File: config.mk
export PLATFORM = asap7
export DESIGN_NAME = gru_cell_seq
export DESIGN_NICKNAME = d
export VERILOG_FILES = /design/src/rtl/gru_cell_seq.sv
export SDC_FILE = /design/constraint.sdc
export NUM_CORES = 1
export LEC_CHECK = 0
export BUFFER_PORTS_ARGS = -buffer_cell BUFx2_ASAP7_75t_R
export CORE_AREA = 0.5 0.5 19.8 20
export CORNER = TC
export DETAILED_ROUTE_END_ITERATION = 16
export DIE_AREA = 0 0 20.3 20.5
export HOLD_SLACK_MARGIN = 3.0
export SYNTH_ARGS = -nofsm -noshare
export SYNTH_HDL_FRONTEND = slang
export SYNTH_SLANG_ARGS = --single-unit
File: constraint.sdc
# times in ps, capacitances in fF
create_clock -name clk -period 1740 [get_ports clk]
set_input_delay 87 -clock clk [delete_from_list [all_inputs] [get_ports clk]]
set_output_delay 87 -clock clk [all_outputs]
set_load 3 [all_outputs]
File: src/rtl/gru_cell_seq.sv
// Sequential single-unit GRU cell; one shared multiplier stepped by an FSM, h carried between steps.
// Latency: accept at edge k -> out_valid after edge k+8. in_ready only in IDLE; OUT holds until out_ready.
module gru_cell_seq #(
    parameter int DATA_W = 8,
    parameter int FRAC_W = 4,
    parameter int W_Z    = 0,
    parameter int U_Z    = 0,
    parameter int B_Z    = 0,
    parameter int W_R    = 0,
    parameter int U_R    = 0,
    parameter int B_R    = 32,
    parameter int W_H    = 16,
    parameter int U_H    = 0,
    parameter int B_H    = 0
) (
    input  logic              clk,
    input  logic              rst_n,
    input  logic              in_valid,
    output logic              in_ready,
    input  logic [DATA_W-1:0] in_x,
    input  logic              in_first,
    input  logic              in_last,
    input  logic [DATA_W-1:0] h_init,
    output logic              out_valid,
    input  logic              out_ready,
    output logic [DATA_W-1:0] out_h,
    output logic              out_last
);

    localparam int MUL_W = DATA_W + 1;
    localparam int ACC_W = 2 * DATA_W + 2;

    localparam logic signed [DATA_W-1:0] W_Z_C = DATA_W'(W_Z);
    localparam logic signed [DATA_W-1:0] U_Z_C = DATA_W'(U_Z);
    localparam logic signed [DATA_W-1:0] W_R_C = DATA_W'(W_R);
    localparam logic signed [DATA_W-1:0] U_R_C = DATA_W'(U_R);
    localparam logic signed [DATA_W-1:0] W_H_C = DATA_W'(W_H);
    localparam logic signed [DATA_W-1:0] U_H_C = DATA_W'(U_H);
    localparam logic signed [ACC_W-1:0]  B_Z_A = ACC_W'(B_Z);
    localparam logic signed [ACC_W-1:0]  B_R_A = ACC_W'(B_R);
    localparam logic signed [ACC_W-1:0]  B_H_A = ACC_W'(B_H);

    localparam logic signed [ACC_W-1:0] ONE_A  = ACC_W'(2 ** FRAC_W);
    localparam logic signed [ACC_W-1:0] NONE_A = ACC_W'(-(2 ** FRAC_W));
    localparam logic signed [ACC_W-1:0] HALF_A = ACC_W'(2 ** (FRAC_W - 1));
    localparam logic signed [ACC_W-1:0] MAX_A  = ACC_W'(2 ** (DATA_W - 1) - 1);
    localparam logic signed [ACC_W-1:0] MIN_A  = ACC_W'(-(2 ** (DATA_W - 1)));

    typedef enum logic [3:0] {
        S_IDLE, S_Z0, S_Z1, S_R0, S_R1, S_RH, S_H0, S_H1, S_UPD, S_OUT
    } state_t;

    state_t                    state_q, state_d;
    logic signed [DATA_W-1:0]  x_q, x_d;
    logic                      last_q, last_d;
    logic signed [DATA_W-1:0]  h_q, h_d;
    logic signed [ACC_W-1:0]   acc_q, acc_d;
    logic signed [DATA_W-1:0]  z_q, z_d;
    logic signed [DATA_W-1:0]  r_q, r_d;
    logic signed [DATA_W-1:0]  rh_q, rh_d;
    logic signed [DATA_W-1:0]  hc_q, hc_d;
    logic [DATA_W-1:0]         out_h_q, out_h_d;
    logic                      out_last_q, out_last_d;
    logic                      out_valid_q, out_valid_d;

    logic signed [MUL_W-1:0]   mul_a, mul_b;
    logic signed [ACC_W-1:0]   mul_p, mul_s;
    logic signed [ACC_W-1:0]   acc_sum;
    logic signed [MUL_W-1:0]   diff;
    logic signed [ACC_W-1:0]   h_sum;
    logic signed [DATA_W-1:0]  h_new;

    function automatic logic signed [DATA_W-1:0] f_sig(input logic signed [ACC_W-1:0] a);
        logic signed [ACC_W-1:0] t;
        t = (a >>> 2) + HALF_A;
        if (t[ACC_W-1]) begin
            t = '0;
        end else if (t > ONE_A) begin
            t = ONE_A;
        end
        return t[DATA_W-1:0];
    endfunction

    function automatic logic signed [DATA_W-1:0] f_tanh(input logic signed [ACC_W-1:0] a);
        logic signed [ACC_W-1:0] t;
        t = a;
        if (t > ONE_A) begin
            t = ONE_A;
        end else if (t < NONE_A) begin
            t = NONE_A;
        end
        return t[DATA_W-1:0];
    endfunction

    // Operand select for the single shared multiplier; one product per state.
    always_comb begin
        mul_a = '0;
        mul_b = '0;
        diff  = MUL_W'(hc_q) - MUL_W'(h_q);
        unique case (state_q)
            S_Z0:  begin mul_a = MUL_W'(x_q);  mul_b = MUL_W'(W_Z_C); end
            S_Z1:  begin mul_a = MUL_W'(h_q);  mul_b = MUL_W'(U_Z_C); end
            S_R0:  begin mul_a = MUL_W'(x_q);  mul_b = MUL_W'(W_R_C); end
            S_R1:  begin mul_a = MUL_W'(h_q);  mul_b = MUL_W'(U_R_C); end
            S_RH:  begin mul_a = MUL_W'(r_q);  mul_b = MUL_W'(h_q);   end
            S_H0:  begin mul_a = MUL_W'(x_q);  mul_b = MUL_W'(W_H_C); end
            S_H1:  begin mul_a = MUL_W'(rh_q); mul_b = MUL_W'(U_H_C); end
            S_UPD: begin mul_a = MUL_W'(z_q);  mul_b = diff;          end
            default: begin mul_a = '0; mul_b = '0; end
        endcase
    end

    assign mul_p   = mul_a * mul_b;
    assign mul_s   = mul_p >>> FRAC_W;
    assign acc_sum = acc_q + mul_s;

    always_comb begin
        h_sum = ACC_W'(h_q) + mul_s;
        if (h_sum > MAX_A) begin
            h_sum = MAX_A;
        end else if (h_sum < MIN_A) begin
            h_sum = MIN_A;
        end
        h_new = h_sum[DATA_W-1:0];
    end

    always_comb begin
        state_d     = state_q;
        x_d         = x_q;
        last_d      = last_q;
        h_d         = h_q;
        acc_d       = acc_q;
        z_d         = z_q;
        r_d         = r_q;
        rh_d        = rh_q;
        hc_d        = hc_q;
        out_h_d     = out_h_q;
        out_last_d  = out_last_q;
        out_valid_d = out_valid_q;
        unique case (state_q)
            S_IDLE: begin
                if (in_valid) begin
                    x_d     = in_x;
                    last_d  = in_last;
                    state_d = S_Z0;
                    if (in_first) begin
                        h_d = h_init;
                    end
                end
            end
            S_Z0: begin
                acc_d   = mul_s + B_Z_A;
                state_d = S_Z1;
            end
            S_Z1: begin
                z_d     = f_sig(acc_sum);
                state_d = S_R0;
            end
            S_R0: begin
                acc_d   = mul_s + B_R_A;
                state_d = S_R1;
            end
            S_R1: begin
                r_d     = f_sig(acc_sum);
                state_d = S_RH;
            end
            S_RH: begin
                // r is within [0,1.0], so r*h never exceeds |h|.
                rh_d    = mul_s[DATA_W-1:0];
                state_d = S_H0;
            end
            S_H0: begin
                acc_d   = mul_s + B_H_A;
                state_d = S_H1;
            end
            S_H1: begin
                hc_d    = f_tanh(acc_sum);
                state_d = S_UPD;
            end
            S_UPD: begin
                h_d         = h_new;
                out_h_d     = h_new;
                out_last_d  = last_q;
                out_valid_d = 1'b1;
                state_d     = S_OUT;
            end
            S_OUT: begin
                if (out_ready) begin
                    out_valid_d = 1'b0;
                    state_d     = S_IDLE;
                end
            end
            default: begin
                state_d = S_IDLE;
            end
        endcase
    end

    always_ff @(posedge clk or negedge rst_n) begin
        if (!rst_n) begin
            state_q     <= S_IDLE;
            x_q         <= '0;
            last_q      <= 1'b0;
            h_q         <= '0;
            acc_q       <= '0;
            z_q         <= '0;
            r_q         <= '0;
            rh_q        <= '0;
            hc_q        <= '0;
            out_h_q     <= '0;
            out_last_q  <= 1'b0;
            out_valid_q <= 1'b0;
        end else begin
            state_q     <= state_d;
            x_q         <= x_d;
            last_q      <= last_d;
            h_q         <= h_d;
            acc_q       <= acc_d;
            z_q         <= z_d;
            r_q         <= r_d;
            rh_q        <= rh_d;
            hc_q        <= hc_d;
            out_h_q     <= out_h_d;
            out_last_q  <= out_last_d;
            out_valid_q <= out_valid_d;
        end
    end

    assign in_ready  = (state_q == S_IDLE);
    assign out_valid = out_valid_q;
    assign out_h     = out_h_q;
    assign out_last  = out_last_q;

endmodule

==> results.ini, run 1 <==
[routing]
firstDrtPassIters = 4
routed_wl_um = 2430
avgViaCountPerCell = 7.15
wl_m4_um = 206
post-route-drc-count = 0
routed-wl-m3_um = 1250
drtAntennaViolNets = 0
drt_iter0_markers = 149
vias = 7867
wl_per_cell_um = 2.21
wl_m2_um = 942

[cells_and_area]
final_cells = 1100
fin_nets = 1048
synthToLayoutAreaGrowth_pct = 8.60
fill_cells = 1717
drive_gt1_frac = 0.316
n_antenna_cell = 0

[min_path]
hp-class = input port to flop
hold_path_depth = 2

[cts]
clkLatencyLatePin_ps = 64
clock-sinks = 67
cts-root-buf = BUFx4
numCtsBuffers = 9
cts_setup_buffers = 0
cts.repair.resized = 0
clk_pin_slew_worst_paths_ps = 23
cts_tree = built
cts.path.max_buffers = 2
cts_hold_buf = 0
cts_max_level = 3

[flow_run]
drv_cap = 0

[floorplanning]
die_w_um = 20.3
num_io_pins = 33
fp-row-count = 72
initial_core_util = 0.295
die-area_um2 = 416
die_h_um = 20.5
fp.coreArea_um2 = 374

[synth]
synth-warning-count = 1
yosysTopAreaCell = DFFASRHQNx1
ys_seq_area_frac = 0.230
synth_cell_types = 46
synth_top_cell_area_share = 0.230
syn_inst = 852
async_flop_share = 1.00
ys_ff_latch = 67
synth_area_um2 = 110
ys_top_cells_by_area = DFFASRHQNx1, FAx1, XNOR2x2, INVx1, AO21x1
synth_area_per_cell_um2 = 0.129
synth_flop_cell = DFFASRHQNx1

[timing]
setup_tns_ps = 0
layout_min_cycle_time_ps = 1568
worstMarginPinSlew_ps = 211
fmax_ghz = 0.638
setup_ws_ps = 172
skew_ps = 4.79
slew_headroom = 0.342
setup_viol = 0
rsz0062_at_grt = no
maxSlewViolCount = 0
hold_viol_final = 0
post-route-period-util = 0.901

[status]
status = completed

[global_route]
grt_pass1_vias = 7130
grt_max_degree = 68
grt_overflow_total = 0
track_usage = 0.0722
grt_pass1_wl_um = 3780

[placed_design]
dp_slack_ps = 185
dp.cells = 1086
gp_congestion = 0.578
io_buffers = 32
dpl.hpwl_um = 1970

[critical_path]
cp_slowest_cell = FAx1
path_delay_family = adder cells
crit_path_frequent_cell = FAx1
worstRegToRegCells = 35
crit_required_ps = 1784
crit_path_max_incr_delay_ps = 121
cp-start-kind = flop
cp-end-kind = flop
crit_type = flop to flop
path_buf_inv = 7
cp_max_fo = 21
cp.arrival_ps = 1613
cp.depth = 35

-- cell type report --
type | instances | area (um2) | area share
multi-input combinational | 612 | 75.9 | 0.633
sequential | 67 | 25.4 | 0.212
inverter | 134 | 5.92 | 0.0494
tap | 144 | 4.20 | 0.0350
tie | 94 | 4.11 | 0.0343
timing repair buffer | 35 | 2.60 | 0.0217
clock buffer | 13 | 1.65 | 0.0138
clock inverter | 1 | 0.0729 | 0.000608
-- placed cells by master, fill, tap and decap left out, drive strengths merged, types with 5 or more instances in the layout --
master and instances:
INV 135, FA 73, TIEHI 72, DFFASRHQN 67
AO21 65, AND2 59, XNOR2 50, BUF 48
NAND2 47, OA21 38, AND3 28, NOR2 26
OR3 23, OA211 22, TIELO 22, OR2 21
AOI21 19, OAI21 18, XOR2 16, MAJ 13
OR4 13, AND4 10, OA31 9, OR5 8
AOI22 8, OA222 6, AO31 6, AO32 5
OA22 5
-- routing by layer --
metal  GRT usage  share of wire
M4        0.0109          0.085
M5        0.0102          0.012
M2         0.176           0.39
M6             0              0
M7             0              0
M3         0.152           0.52
-- cell usage after synthesis (2+ instances only) --
cell type and number:
BUFx3 4, OA21x2 38, AOI22x1 8, AND2x2 58, MAJx2 13, OA22x2 5
FAx1 73, INVx2 2, OR5x1 8, XNOR2x1 2, INVx1 131, NOR2x1 26
OR2x2 21, AO211x2 4, AND5x1 2, AO31x2 6, BUFx6f 4, NOR3x1 4
OA31x2 9, OA222x2 6, AO32x1 5, OA211x2 22, OR4x1 13, BUFx2 29
OAI21x1 18, OAI22x1 3, NAND3x1 4, AND4x1 10, NAND2x1 46, AND3x1 28
AOI211x1 4, XOR2x2 16, OR3x1 23, DFFASRHQNx1 67, AOI21x1 19, AO21x1 64
XNOR2x2 48
-- through the flow --
step	area, um2	utilization	hold slack (ps)
floorplan	114	-	54.8
global placement	118	0.316	57.0
detailed placement	118	0.316	57.2
CTS	120	0.321	40.6
global route	120	0.321	37.5
finish	120	0.321	40.9
-- flip-flops by register name (all words and copies together), names as in the netlist --
register,cells
state_q,4
hc_q,6
r_q,5
z_q,5
last_q,1
acc_q,12
out_h,8
x_q,8
out_valid,1
rh_q,8
h_q,8
out_last,1
-- worst register-to-register path: cells and delay by family, from the launching register on --
family                     cells  stage delay [ps]
buffers and inverters          7              193
adders and majority gates     10              576
and+or+nand+nor                7              328
DFF                            1              120
AOI/OAI and AO/OA             11              332
-- final timing paths --
kind	start	endpoint	slack, ps
max	state_q[0]	z_q[1]	172
min	in_x[4]	x_q[4]	41
max reg2reg	state_q[0]	z_q[1]	172
min reg2reg	out_h[0]	out_h[0]	56
max in group asynchronous	rst_n	acc_q[4]	1619
min in group asynchronous	rst_n	out_valid	73
-- logic make-up (layout without fill, tap and decap cells) --
logic type               count (synthesis)  count (layout)  share of synthesized area
XOR/XNOR                                66              66                     0.0962
other                                    2              94                   0.000793
AO/OA/AOI/OAI                          215             215                      0.235
buffers and inverters                  171             183                     0.0813
flip-flops                              67              67                      0.230
adder cells (fa/ha/maj)                 86              86                      0.151
AND/OR/NAND/NOR                        245             245                      0.206
Power of run 1 is not shown: default switching activity piles up to over one toggle a cycle in this logic, so the estimate is an artifact.
==> run 2: changes to the inputs <==
CTS_BUF_LIST = BUFx8_ASAP7_75t_R   (was not set)
clock period = 1850 ps   (was 1740 ps; I/O delays follow)
==> run 2 against run 1 <==
Against the previous run:
- via count down 0.24%
- sequential share of layout area shrank 0.080 points
- count of clock-buffer cells in the layout decreased by 2
- largest cell class unchanged
- highest routed layer is now M6
==> results.ini, run 2 (same netlist as run 1, synthesis figures left out) <==
[cts]
clock-sinks = 67  ; unchanged
cts-root-buf = BUFx8
cts_tree = built
cts.repair.resized = 0  ; unchanged
cts_setup_buffers = 0  ; unchanged
cts_hold_buf = 0  ; unchanged
cts.path.max_buffers = 2  ; unchanged
cts_max_level = 3  ; unchanged
clkLatencyLatePin_ps = 55  ; -9 ps
numCtsBuffers = 9  ; unchanged
clk_pin_slew_worst_paths_ps = 16  ; -7 ps

[cells_and_area]
synthToLayoutAreaGrowth_pct = 9.01
fin_area_um2 = 120  ; +0.38%
final_cell_mix = INVx1, FAx1, TIEHIx1
n_antenna_cell = 0  ; unchanged
fin_nets = 1047  ; -0.095%
largest_reg_flops = 12  ; unchanged
fin_util = 0.322  ; +0.00121
regMostFlops = acc_q
final_common_cell = INVx1
drive_gt1_frac = 0.316  ; -0.000330

[critical_path]
crit_type = flop to flop
crit_path_frequent_cell = FAx1
r2r_end = r_q[1]
cp_max_fo = 21  ; unchanged
cp_slowest_cell = FAx1
endpoint = r_q[1]
crit_start = state_q[0]
cp-end-kind = flop
worst-r2r-setup-slack_ps = 237  ; +65 ps
reg2reg_from = state_q[0]
crit_path_max_incr_delay_ps = 149  ; +28 ps
cp-start-kind = flop
worstRegToRegCells = 33  ; -5.7%
cp.arrival_ps = 1649  ; +36 ps
crit_required_ps = 1886  ; +101 ps

[routing]
avgViaCountPerCell = 7.13  ; -0.33%
highest_layer = M6
routed_wl_um = 2460  ; +1.4%
drtAntennaViolNets = 0  ; unchanged
vias = 7848  ; -0.24%
wl_m2_um = 977  ; +3.7%
post-route-drc-count = 0  ; unchanged
firstDrtPassIters = 4  ; unchanged
drt_iter0_markers = 245  ; +64%
wl_m4_um = 169  ; -18%
routed-wl-m3_um = 1290  ; +2.8%
wl_per_cell_um = 2.24  ; +1.3%

[global_route]
grt_pass1_vias = 7158  ; +0.39%
grt_pass1_wl_um = 3850  ; +2.0%
grt_max_degree = 68  ; unchanged
track_usage = 0.0738  ; +0.00161
grt_overflow_total = 0  ; unchanged

[placed_design]
io_buffers = 32  ; unchanged
dpl.hpwl_um = 2010  ; +2.0%
dp_slack_ps = 243  ; +57.5 ps
gp_congestion = 0.597  ; +3.3%
placed_area_um2 = 118  ; about the same

[floorplanning]
fp.coreArea_um2 = 374  ; unchanged
fp-row-count = 72  ; unchanged
die-area_um2 = 416  ; unchanged
initial_core_util = 0.295  ; unchanged
die_w_um = 20.3  ; unchanged
die_h_um = 20.5  ; unchanged
num_io_pins = 33  ; unchanged

[timing]
worstMarginPinSlew_ps = 229  ; +17.9 ps
layout_min_cycle_time_ps = 1613  ; +44.8 ps
slew_headroom = 0.286  ; -0.0560
maxSlewViolCount = 0  ; unchanged
setup_ws_ps = 237  ; +65.2 ps
setup_viol = 0  ; unchanged
fmax_ghz = 0.620  ; -2.8%
rsz0062_at_grt = no
setup_tns_ps = 0  ; unchanged
hold_viol_final = 0  ; unchanged
post-route-period-util = 0.872  ; -0.0294
skew_ps = 3.53  ; -1.27 ps

[status]
status = completed

[flow_run]
drv_cap = 0  ; unchanged

[min_path]
hp-class = input port to flop

## run 2: metal layers
| metal | global-route usage | up-vias |
|---|---|---|
| M6 | 0 | 0 |
| M1 | - | 2801 |
| M2 | 0.179 | 4623 |
| M3 | 0.156 | 388 |
| M7 | 0 | - |
| M4 | 0.0128 | 33 |
| M5 | 0.00937 | 3 |
## run 2: metrics by stage
stage	std cells	hold WS [ps]
floorplan	944	54.8
global placement	1085	56.9
detailed placement	1085	56.8
CTS	1101	56.6
global route	1101	55.2
finish	1101	57.1
## run 2: worst max-delay path, delay by kind of cell, from the launching register on
| family | cells | cell delay [ps] |
|---|---|---|
| fa+ha+maj | 11 | 665 |
| xor+xnor | 2 | 102 |
| compound gates | 11 | 325 |
| flops | 1 | 120 |
| buf+inv | 5 | 158 |
| simple gates | 4 | 215 |
## run 2: worst min-delay path by stage
stage	cells after the start	slack, ps	endpoint	from
2_1_floorplan	1	55	out_h[0]	out_h[0]
3_3_place_gp	1	57	out_h[2]	out_h[2]
3_5_place_dp	1	57	out_h[0]	out_h[0]
4_1_cts	2	57	x_q[5]	in_x[5]
5_1_grt	2	55	x_q[5]	in_x[5]
6_report	2	57	x_q[5]	in_x[5]
## run 2: cell type report
type                            instances  area (um2)
Clock buffer                           11        1.92
Fill cell                            1711         253
Tie cell                               94        4.11
Clock inverter                          5       0.335
Multi-Input combinational cell        612        75.9
Inverter                              134        5.92
Timing Repair Buffer                   34        2.51
Sequential cell                        67        25.4
Tap cell                              144        4.20
Power of run 2 is left out for the same reason.
==> run 3: changes to the inputs <==
CORE_AREA = 0.5 0.5 16.9 23.5   (was 0.5 0.5 19.8 20)
DIE_AREA = 0 0 17.4 24   (was 0 0 20.3 20.5)
RECOVER_POWER = 25   (was not set)
==> run 3 against run 2 <==
Against the previous run:
- first-iteration DRC count fell by 44%
- maximum frequency grew 2.2%
- final cell count grew 2.5%
- worst setup slack gained 34 ps
- global-route usage fell by 0.19 points
- hold slack is essentially flat
- count of clock-buffer cells in the layout is 2 lower
- die area increased by 0.35%
- highest routed layer is now M5
==> results.ini, run 3 (same netlist as run 1, synthesis figures left out) <==
[status]
status = completed

[cts]
cts_hold_buf = 0  ; unchanged
cts_setup_buffers = 0  ; unchanged
clock-sinks = 67  ; unchanged
cts.path.max_buffers = 2  ; unchanged
cts_tree = built
cts-root-buf = BUFx8
clk_pin_slew_worst_paths_ps = 18  ; +2 ps
clkLatencyLatePin_ps = 56  ; about the same
numCtsBuffers = 9  ; unchanged
cts_max_level = 3  ; unchanged
cts.repair.resized = 0  ; unchanged

[cells_and_area]
synthToLayoutAreaGrowth_pct = 9.62
n_antenna_cell = 0  ; unchanged
drive_gt1_frac = 0.317  ; +0.00176
fill_cells = 1772  ; +3.6%
fin_nets = 1048  ; +0.096%
largest_reg_flops = 12  ; unchanged
final_cell_mix = INVx1, FAx1, TIEHIx1
final_common_cell = INVx1
regMostFlops = acc_q

[critical_path]
cp_max_fo = 22  ; +4.8%
cp-end-kind = flop
cp_slowest_cell = DFFASRHQNx1
crit_path_max_incr_delay_ps = 140  ; -9 ps
crit_path_frequent_cell = FAx1
cp.arrival_ps = 1613  ; -35 ps
crit_type = flop to flop
crit_required_ps = 1885  ; about the same
cp-start-kind = flop

[min_path]
hp-class = flop to flop

[flow_run]
drv_cap = 0  ; unchanged

[global_route]
grt_max_degree = 68  ; unchanged
grt_pass1_wl_um = 3820  ; -0.75%
grt_pass1_vias = 7325  ; +2.3%
track_usage = 0.0719  ; -0.00190
grt_overflow_total = 0  ; unchanged

[timing]
setup_viol = 0  ; unchanged
slew_headroom = 0.0296  ; -0.256
skew_ps = 4.54  ; +1.01 ps
setup_tns_ps = 0  ; unchanged
hold_viol_final = 0  ; unchanged
fmax_ghz = 0.633  ; +2.2%
maxSlewViolCount = 0  ; unchanged
layout_min_cycle_time_ps = 1579  ; -34.4 ps
worstMarginPinSlew_ps = 311  ; +82.0 ps
post-route-period-util = 0.853  ; -0.0186
rsz0062_at_grt = no

[placed_design]
io_buffers = 32  ; unchanged
dpl.hpwl_um = 2000  ; -0.42%
gp_congestion = 0.585  ; -2.1%

[routing]
wl_m2_um = 855  ; -12%
routed_wl_um = 2440  ; -1.1%
post-route-drc-count = 0  ; unchanged
drtAntennaViolNets = 0  ; unchanged
routed-wl-m3_um = 1390  ; +7.9%
vias = 7775  ; -0.93%
avgViaCountPerCell = 6.89  ; -3.3%
wl_per_cell_um = 2.16  ; -3.5%
firstDrtPassIters = 4  ; unchanged
wl_m4_um = 146  ; -14%
drt_iter0_markers = 138  ; -44%

[floorplanning]
fp-row-count = 85  ; +18%
die_h_um = 24  ; +17%
die-area_um2 = 418  ; +0.35%
initial_core_util = 0.295  ; -0.000437
die_w_um = 17.4  ; -14%
num_io_pins = 33  ; unchanged
fp.coreArea_um2 = 374  ; +0.15%

run 3: cell types whose count changed in the layout (fill, tap and decap cells not counted):
cell / change
BUFx2: +1
INVx3: +3
INVx4: -1
INVx1: -1
BUFx8: -2
INVx5: +1
run 3: critical path: cells and delay by family, from the launching register on:
kind | cells | cell delay (ps)
DFF | 1 | 140
and+or+nand+nor | 8 | 326
AOI/OAI and AO/OA | 12 | 313
buffers and inverters | 7 | 195
adders and majority gates | 10 | 571
run 3: cell type report:
class,count,area [um2],share of cell area
multi-input cells,612,75.9,0.627
flip-flops and latches,67,25.4,0.210
inverters,134,5.92,0.0490
well taps,170,4.96,0.0410
tie cells,94,4.11,0.0340
repair buffers,35,2.58,0.0213
clock buffers,9,1.57,0.0130
clock inverters,7,0.525,0.00434
run 3: routing by layer:
| metal | up-vias | global-route usage | part of all wire |
|---|---|---|---|
| M3 | 384 | 0.165 | 0.57 |
| M5 | 0 | 0.0137 | 0.018 |
| M4 | 40 | 0.0107 | 0.060 |
| M7 | - | 0 | 0 |
| M1 | 2806 | - | - |
| M2 | 4545 | 0.155 | 0.35 |
| M6 | 0 | 0 | 0 |
run 3: final timing paths:
path	startpoint	endpoint	slack [ps]	cells after the start
hold reg to reg	out_h[0]	out_h[0]	57	1
max in group asynchronous	rst_n	z_q[0]	1670	2
setup / recovery	state_q[3]	z_q[1]	271	37
hold / removal	out_h[0]	out_h[0]	57	1
min in group asynchronous	rst_n	out_h[3]	111	2
setup reg to reg	state_q[3]	z_q[1]	271	37
run 3: metrics by stage:
stage	worst slack, ps	hold slack (ps)	area, um2	instances	util
2_1_floorplan	441	54.8	114	944	-
3_3_place_gp	293	56.8	119	1112	0.318
3_5_place_dp	279	57.1	119	1112	0.318
4_1_cts	277	56.8	121	1128	0.323
5_1_grt	202	54.8	121	1128	0.323
6_report	271	57.1	121	1128	0.323
Power of run 3 is left out for the same reason.
